`config.mk`:
```
export PLATFORM = asap7
export DESIGN_NAME = alu_load_sequencer
export DESIGN_NICKNAME = d
export VERILOG_FILES = /design/src/rtl/alu_ctrl_pkg.sv /design/src/rtl/btn_debounce.sv /design/src/rtl/alu_load_sequencer.sv
export SDC_FILE = /design/constraint.sdc
export NUM_CORES = 1
export LEC_CHECK = 0
export ABC_AREA = 1
export BUFFER_PORTS_ARGS = -buffer_cell BUFx4_ASAP7_75t_R
export CAP_MARGIN = 20
export CORE_UTILIZATION = 42
export CORNER = TC
export CTS_CLUSTER_SIZE = 8
export DETAILED_ROUTE_END_ITERATION = 6
export GPL_ROUTABILITY_DRIVEN = 0
export SETUP_SLACK_MARGIN = 5.0
export SLEW_MARGIN = 0
export SYNTH_ARGS = -nofsm -noshare
export SYNTH_HDL_FRONTEND = slang
export SYNTH_HIERARCHICAL = 1
export SYNTH_MINIMUM_KEEP_SIZE = 0
export SYNTH_SLANG_ARGS = --single-unit
```
`constraint.sdc`:
```
# times in ps, capacitances in fF
create_clock -name i_clock -period 370 [get_ports i_clock]
set_input_delay 0 -clock i_clock [delete_from_list [all_inputs] [get_ports i_clock]]
set_output_delay 0 -clock i_clock [all_outputs]
set_load 2 [all_outputs]
```
`src/rtl/alu_ctrl_pkg.sv`:
```
// Shared definitions for the ALU front-panel controller: FSM states and ALU opcodes.
package alu_ctrl_pkg;

   localparam int unsigned OPCODE_W = 6;

   typedef enum logic [2:0] {
      WAIT_A  = 3'd0,
      WAIT_B  = 3'd1,
      WAIT_OP = 3'd2,
      EXEC    = 3'd3,
      SHOW    = 3'd4
   } state_t;

   localparam logic [OPCODE_W-1:0] OP_ADD = 6'b100000;
   localparam logic [OPCODE_W-1:0] OP_SUB = 6'b100010;
   localparam logic [OPCODE_W-1:0] OP_AND = 6'b100100;
   localparam logic [OPCODE_W-1:0] OP_OR  = 6'b100101;
   localparam logic [OPCODE_W-1:0] OP_XOR = 6'b100110;
   localparam logic [OPCODE_W-1:0] OP_NOR = 6'b100111;
   localparam logic [OPCODE_W-1:0] OP_SRA = 6'b000011;
   localparam logic [OPCODE_W-1:0] OP_SRL = 6'b000010;

endpackage

```
`src/rtl/btn_debounce.sv`:
```
// 2-FF synchronizer, stability-counter debouncer and single-cycle press pulse
// for one raw push button.
module btn_debounce #(
   parameter int unsigned DEBOUNCE_CYCLES = 1000000
) (
   input  logic clock,
   input  logic reset_n,
   input  logic raw,
   output logic level,
   output logic press
);

   localparam int unsigned CW = $clog2(DEBOUNCE_CYCLES);

   logic          sync1, sync2;
   logic          level_q;
   logic [CW-1:0] count;

   always_ff @(posedge clock or negedge reset_n) begin
      if (!reset_n) begin
         sync1   <= 1'b0;
         sync2   <= 1'b0;
         level   <= 1'b0;
         level_q <= 1'b0;
         count   <= '0;
      end else begin
         sync1   <= raw;
         sync2   <= sync1;
         level_q <= level;
         if (sync2 == level) begin
            count <= '0;
         end else if (count == CW'(DEBOUNCE_CYCLES - 1)) begin
            level <= sync2;
            count <= '0;
         end else begin
            count <= count + 1'b1;
         end
      end
   end

   // Combinational edge so the load lands one edge after the level flips.
   assign press = level & ~level_q;

endmodule

```
`src/rtl/alu_load_sequencer.sv`:
```
// Sequences A, B and opcode loads from a shared switch bus with one enter
// button, then captures the combinational ALU result for display.
module alu_load_sequencer
   import alu_ctrl_pkg::*;
#(
   parameter int unsigned N_BITS          = 8,
   parameter int unsigned DEBOUNCE_CYCLES = 1000000
) (
   input  logic                i_clock,
   input  logic                i_reset_n,
   input  logic [N_BITS-1:0]   i_data_bus,
   input  logic                i_enter,
   input  logic                i_clear,
   input  logic [N_BITS-1:0]   i_alu_result,
   output logic [N_BITS-1:0]   o_data_a,
   output logic [N_BITS-1:0]   o_data_b,
   output logic [OPCODE_W-1:0] o_opcode,
   output logic [N_BITS-1:0]   o_result,
   output logic                o_result_valid,
   output logic [2:0]          o_state
);

   state_t state, next_state;
   logic   press;
   logic   enter_level;
   logic   clear_s1, clear_s2;
   logic   load_a, load_b, load_op, load_res;

   btn_debounce #(.DEBOUNCE_CYCLES(DEBOUNCE_CYCLES)) u_enter (
      .clock   (i_clock),
      .reset_n (i_reset_n),
      .raw     (i_enter),
      .level   (enter_level),
      .press   (press)
   );

   always_ff @(posedge i_clock or negedge i_reset_n) begin
      if (!i_reset_n) begin
         clear_s1 <= 1'b0;
         clear_s2 <= 1'b0;
      end else begin
         clear_s1 <= i_clear;
         clear_s2 <= clear_s1;
      end
   end

   always_comb begin
      next_state = state;
      load_a     = 1'b0;
      load_b     = 1'b0;
      load_op    = 1'b0;
      load_res   = 1'b0;
      if (clear_s2) begin
         next_state = WAIT_A;
      end else begin
         case (state)
            WAIT_A:  if (press) begin load_a  = 1'b1; next_state = WAIT_B;  end
            WAIT_B:  if (press) begin load_b  = 1'b1; next_state = WAIT_OP; end
            WAIT_OP: if (press) begin load_op = 1'b1; next_state = EXEC;    end
            EXEC:    begin load_res = 1'b1; next_state = SHOW; end
            SHOW:    if (press) next_state = WAIT_A;
            default: next_state = WAIT_A;
         endcase
      end
   end

   always_ff @(posedge i_clock or negedge i_reset_n) begin
      if (!i_reset_n) begin
         state          <= WAIT_A;
         o_data_a       <= '0;
         o_data_b       <= '0;
         o_opcode       <= '0;
         o_result       <= '0;
         o_result_valid <= 1'b0;
      end else begin
         state <= next_state;
         if (clear_s2) begin
            o_data_a       <= '0;
            o_data_b       <= '0;
            o_opcode       <= '0;
            o_result       <= '0;
            o_result_valid <= 1'b0;
         end else begin
            if (load_a) begin
               o_data_a       <= i_data_bus;
               o_result_valid <= 1'b0;
            end
            if (load_b)  o_data_b <= i_data_bus;
            if (load_op) o_opcode <= i_data_bus[OPCODE_W-1:0];
            if (load_res) begin
               o_result       <= i_alu_result;
               o_result_valid <= 1'b1;
            end
         end
      end
   end

   assign o_state = state;

endmodule
```
==> run metrics, run 1 <==
status completed; Max-Cap Viols 0; Netlist cell types 28; reg2reg end o_data_a[7]; Max Slew Vio Count 0; number of synthesized register bits 60; Fin Setup TNS 0 ps; CTS root buf BUFx4; Post-Syn Instances approximately 330; final worst path period share about 76%; Die Height roughly 13 µm; hold-fix buffers at CTS 38; total track usage around 6.9%; reg2reg path depth 6; Fmax approximately 3.6 GHz; post-layout util approximately 56%; # diodes 0; crit-path leading delay family compound AO/OA/AOI/OAI gates; nets@finish ~500; worst IR drop on VDD between 2 and 2.5 mV; reg-to-reg slack, setup roughly 90 ps; Reg clk slew, reported paths ~21 ps; setup ws final 89.7 ps; critical path peak fanout 17; CTS buffer count 9; wire per inst 1.55 µm; Final Hold Vio Count 0; Slowest-stage cell, CP OAI21x1; Pleak 46.3 nW; drt pass-1 iters 3; post-synthesis sequential area ratio a little under half; grt M3 use 12.7%; post-route ant nets 0; HP Class in2reg; Worst Hold Depth 5; final setup fails 0; skew final 3.38 ps; slew margin rel. 42.8%; number of I/O pins between 50 and 60; fill cell count about 630; via count between 3000 and 4000; global route total overflow 0; GRT busiest layer M2; yosys warns 33; data arrival time of the worst path around 320 ps; Power Density between 5000 and 6000 nW/µm²; HP Start i_alu_result[2]; Tmin final 280 ps; total power after layout 0.000336 W; first-pass GRT wire length between 1000 and 1500 µm; DRT iter0 DRCs between 70 and 80; Port Buf Inserts 53; Rows 39; CTS Buffer Depth 2; H-tree levels 3; Crit. End Element flop; GR Util M4 under 10%; worst-skew pair later-pin latency slightly above 60 ps; CP Launch Type flop; global-route M2 utilization 16.5%; cell chain of the critical path INVx1, AND2x2, NAND2x1, OAI21x1, NAND2x1, OAI21x1; core area between 100 and 150 µm²; Mapped Area ~50 µm²; Required @ worst endpoint between 400 and 500 ps; DRC Markers 0; Worst Hold End o_result[2]; post-CTS setup buffers 0; crit path kind reg2reg; Die Area roughly 160 µm²; layout cell share with drive strength beyond 1 31.5%; vias in the first global route slightly above 3000; Slew @ Worst Pin 183 ps; dpl ws ~95 ps; CTS tree built; CP peak stage delay 83 ps; final hold slack roughly 1.5 ps; FF-to-FF Start u_enter/level; area growth from synthesis to layout 29.6%; routed wire length between 800 and 900 µm; clock sink count 60; largest net degree at the start of global routing slightly above 60; initial core utilization between 40% and 50%; Avg Vias per Cell about 5.6; dpl hpwl between 600 and 700 µm; Die Wd around 13 µm; worst path buffer plus inverter count 1; RSZ-0062 raised after global routing no; syn avg cell area roughly 0.15 µm²
-- placed cells by master, fill, tap and decap left out, types with 2 or more instances in the layout --
master and count:
BUFx4 62, DFFASRHQNx1 60, TIEHIx1 60, INVx1 54
BUFx2 42, NAND2x1 41, OAI21x1 41, NOR2x1 28
NAND3x1 21, AND2x2 13, AOI21x1 12, NAND2x2 8
AND3x1 7, AO21x1 6, NOR2x2 6, OA21x2 5
BUFx10 4, NOR3x1 3, INVx3 2, INVx4 2
BUFx8 2, BUFx3 2
-- cells in the mapped netlist --
cell | number | area [µm²]
AND3x4 | 1 | 0.204
OAI22x1 | 1 | 0.146
OR2x2 | 1 | 0.0875
NOR2x2 | 6 | 0.875
BUFx6f | 6 | 0.875
XNOR2x2 | 1 | 0.160
OA21x2 | 5 | 0.510
NAND2x1 | 41 | 3.59
NAND3x1 | 21 | 3.37
AND3x1 | 7 | 0.612
NOR2x1 | 28 | 2.45
OAI21x1 | 41 | 4.78
AOI211x1 | 1 | 0.175
TIEHIx1 | 2 | 0.0875
INVx1 | 54 | 2.36
BUFx2 | 3 | 0.219
AND2x2 | 13 | 1.14
BUFx4f | 1 | 0.117
INVx3 | 2 | 0.146
AOI21x1 | 12 | 1.40
DFFASRHQNx1 | 60 | 22.7
INVx4 | 1 | 0.0875
OR2x4 | 1 | 0.117
NAND2x2 | 8 | 1.17
NOR3x1 | 3 | 0.481
MAJx2 | 1 | 0.131
XOR2x2 | 1 | 0.160
AO21x1 | 6 | 0.525
-- power breakdown --
| part | leakage [nW] | internal (W) | switching [W] |
|---|---|---|---|
| sequential | 8.79 | 0.000116 | 0.00000366 |
| combinational | 34.8 | 0.0000192 | 0.0000255 |
| clock | 2.71 | 0.000101 | 0.0000704 |
| total | 46.3 | 0.000236 | 0.0000996 |
-- sequential cells by signal, summed over array words and instances, names as in the netlist --
| name | cells |
|---|---|
| u_enter/level_q | 1 |
| u_enter/count | 20 |
| o_opcode | 6 |
| o_data_a | 8 |
| u_enter/sync1 | 1 |
| o_result_valid | 1 |
| u_enter/level | 1 |
| u_enter/sync2 | 1 |
| o_data_b | 8 |
| o_result | 8 |
| clear_s2 | 1 |
| clear_s1 | 1 |
| o_state | 3 |
-- worst register-to-register path: stages, from the launching register on --
cell	delay [ps]
DFFASRHQNx1	65
INVx1	23
AND2x2	30
NAND2x1	12
OAI21x1	84
NAND2x1	34
OAI21x1	13
-- how the worst max path moves through the flow --
stage                   from           to  depth (start not counted)
6_report       u_enter/level  o_data_a[7]                          6
5_1_grt        u_enter/level  o_data_a[7]                          6
4_1_cts        u_enter/level  o_data_a[7]                          6
3_5_place_dp   u_enter/level  o_data_a[7]                          6
3_3_place_gp   u_enter/level  o_data_a[5]                          6
2_1_floorplan  u_enter/level  o_data_a[6]                          8
-- kinds of logic after synthesis --
| group | Yosys count | share of synthesized area [%] |
|---|---|---|
| AOI/OAI and AO/OA | 66 | 15.5 |
| xor gates and xnor gates | 2 | 0.658 |
| adders and majority gates | 1 | 0.269 |
| buffers and inverters | 67 | 7.81 |
| DFF | 60 | 46.7 |
| other | 2 | 0.180 |
| and+or+nand+nor | 130 | 28.9 |
-- metal layers --
layer | up-vias | wire length, µm
M1 | 1271 | -
M2 | 1760 | 387
M3 | 117 | 408
M4 | 32 | 55
M5 | 0 | 29
M6 | 0 | 0
M7 | - | 0
-- metrics by stage --
stage	instances	instance area [µm²]
floorplan	386	51.2
global placement	509	57.9
detailed placement	509	57.9
CTS	563	62.8
global route	567	63.1
finish	567	63.1
-- cell type report --
class                           count  area, µm²  area share [%]
Multi-Input combinational cell    199       22.1            35.0
Timing Repair Buffer               97       8.75            13.9
Clock buffer                       15       1.98            3.14
Clock inverter                      1     0.0875           0.139
Inverter                           57       2.60            4.11
Tie cell                           60       2.62            4.16
Tap cell                           78       2.27            3.60
Sequential cell                    60       22.7            36.0
No activity file was read; power rests on OpenSTA's default activity.
==> run 2: changes to the inputs <==
Settings changed: PLACE_DENSITY set to 0.65.
Clock period 370 ps to 250 ps, I/O delays scaled along.
==> run 2 against run 1 <==
  * First-iteration DRC count down 38%
  * Die area unchanged
  * Sequential power increased by 47%
  * Wire length up 1.0%
  * Sequential share of layout area decreased by 0.99 points
  * Non-clock buffer count increased by 22
  * Total power is 36% higher
  * Critical endpoint is now o_opcode[0]
  * Largest power group unchanged
==> run metrics, run 2 (synthesized netlist as in run 1, its figures left out) <==
skew final 3.79 ps (+0.408 ps); M4 Routed Length 69 µm (+25%); slew margin rel. 62.6% (+20 points); Final Hold Vio Count 0 (unchanged); DR WL M3 415 µm (+1.7%); Slew @ Worst Pin 120 ps (-63.1 ps); RSZ-0062 raised after global routing yes; critical path peak fanout 6 (-11); via count 3275 (+3.0%); nets@finish 526 (+4.4%); HP Class in2reg; crit path kind reg2reg; # diodes 0 (unchanged); Comb power frac 15.0% (+1.7 points); Crit. End Element flop; setup ws final 15.3 ps (-74.3 ps); most frequent cells in the layout BUFx4 (62), DFFASRHQNx1 (60), TIEHIx1 (60); clock sink count 60 (unchanged); H-tree levels 3 (unchanged); sw frac 32.4% (+2.8 points); max reg flops 20 (unchanged); DRC Markers 0 (unchanged); Port Buf Inserts 53 (unchanged); CTS tree built; Biggest register u_enter/count; power share of the clock group 46.3% (-4.8 points); Highest Signal Layer M5; Avg Vias per Cell 5.57 (-0.69%); Fin Setup TNS 0 ps (unchanged); vias in the first global route 3099 (+0.032%); total track usage 6.98% (+0.11 points); DRT iter0 DRCs 49 (-38%); routed wire length 889 µm (+1.0%); Fmax 4.26 GHz (+19%); Flop pwr share 38.7% (+3.1 points); first-pass GRT wire length 1490 µm (+2.8%); status completed; final worst path period share 93.9% (+18 points); wire per inst 1.51 µm (-2.6%); commonest non-fill, non-tap cell in the layout BUFx4; Power Density 7030 nW/µm² (+32%); number of I/O pins 54 (unchanged); Die Wd 12.8 µm (unchanged); final setup fails 0 (unchanged); worst IR drop on VDD 3.62 mV (+45%); dpl ws 8.38 ps (-86.3 ps); area growth from synthesis to layout 33.3%; Max Slew Vio Count 0 (unchanged); Tmin final 235 ps (-45.7 ps); worst-skew pair later-pin latency 60 ps (about the same); post-route ant nets 0 (unchanged); core area 113 µm² (unchanged); CTS root buf BUFx4; post-layout util 57.7% (+1.6 points); Die Height 12.8 µm (unchanged); dpl hpwl 642 µm (+0.11%); drt pass-1 iters 3 (unchanged); Pleak 50.5 nW (+9.1%); global route total overflow 0 (unchanged); Max-Cap Viols 0 (unchanged); data arrival time of the worst path 277 ps (-44 ps); Rows 39 (unchanged); CP Launch Type flop; CTS buffer count 9 (unchanged); Die Area 163 µm² (unchanged); sw power 0.000148 W (+48%); layout cell share with drive strength beyond 1 34.7% (+3.2 points); M2 Routed Length 373 µm (-3.6%); Cell Int Power 0.000308 W (+30%); initial core utilization 43.3% (unchanged); largest net degree at the start of global routing 61 (unchanged); CTS Buffer Depth 2 (unchanged); Required @ worst endpoint 292 ps (-119 ps); Reg clk slew, reported paths 21 ps (about the same)
## run 2: per-layer routing
metal / GRT usage, % / vias up
M3: 12.7 / 148
M2: 17.4 / 1781
M4: 1.85 / 32
M5: 2.63 / 0
M1: - / 1314
M6: 0 / 0
M7: 0 / -
## run 2: timing repair
item | CTS | global route
setup endpoints to repair | 0 | 8
hold buffers | 39 | 0
endpoints found under the hold margin | 92 | 0
setup buffers | 0 | 8
## run 2: power by group through the flow
| stage | sequential (W) | combinational (W) | clock [W] |
|---|---|---|---|
| 2_1_floorplan | 0.000181 | 0.0000351 | 0 |
| 3_5_place_dp | 0.000182 | 0.0000577 | 0 |
| 5_1_grt | 0.000177 | 0.0000723 | 0.000223 |
| 4_1_cts | 0.000177 | 0.0000677 | 0.000213 |
| 6_report | 0.000177 | 0.0000685 | 0.000211 |
| 3_3_place_gp | 0.000182 | 0.0000576 | 0 |
## run 2: final cells by class
class | instances | area, µm²
Multi-Input combinational cell | 199 | 22.1
Clock buffer | 12 | 1.40
Clock inverter | 3 | 0.233
Fill cell | 564 | 47.7
Sequential cell | 60 | 22.7
Tap cell | 78 | 2.27
Tie cell | 60 | 2.62
Timing Repair Buffer | 119 | 10.9
Inverter | 57 | 2.61
## run 2: final timing paths
path,to,cells after the start,slack (ps),startpoint
setup / recovery,o_opcode[0],5,15,u_enter/level
hold / removal,o_result[3],5,2,i_alu_result[3]
setup reg to reg,o_opcode[0],5,15,u_enter/level
hold reg to reg,u_enter/sync2,1,46,u_enter/sync1
max in group asynchronous,o_data_b[5],5,192,i_reset_n
min in group asynchronous,o_data_a[7],5,10,i_reset_n
## run 2: worst max-delay path, stage by stage (launching register included)
cell         delay, ps
DFFASRHQNx1         67
INVx2               15
AND2x2              31
NOR2x1              39
AOI21x1             43
OAI21x1             19
## run 2: through the flow
stage	hold WS (ps)	power [W]	cell area [µm²]	std cells
3_3_place_gp	12.5	0.000239	59.6	526
6_report	1.68	0.000456	64.9	588
4_1_cts	0.596	0.000458	64.2	580
2_1_floorplan	-21.2	0.000216	51.3	386
3_5_place_dp	12.6	0.000239	59.6	526
5_1_grt	0.991	0.000472	64.9	588
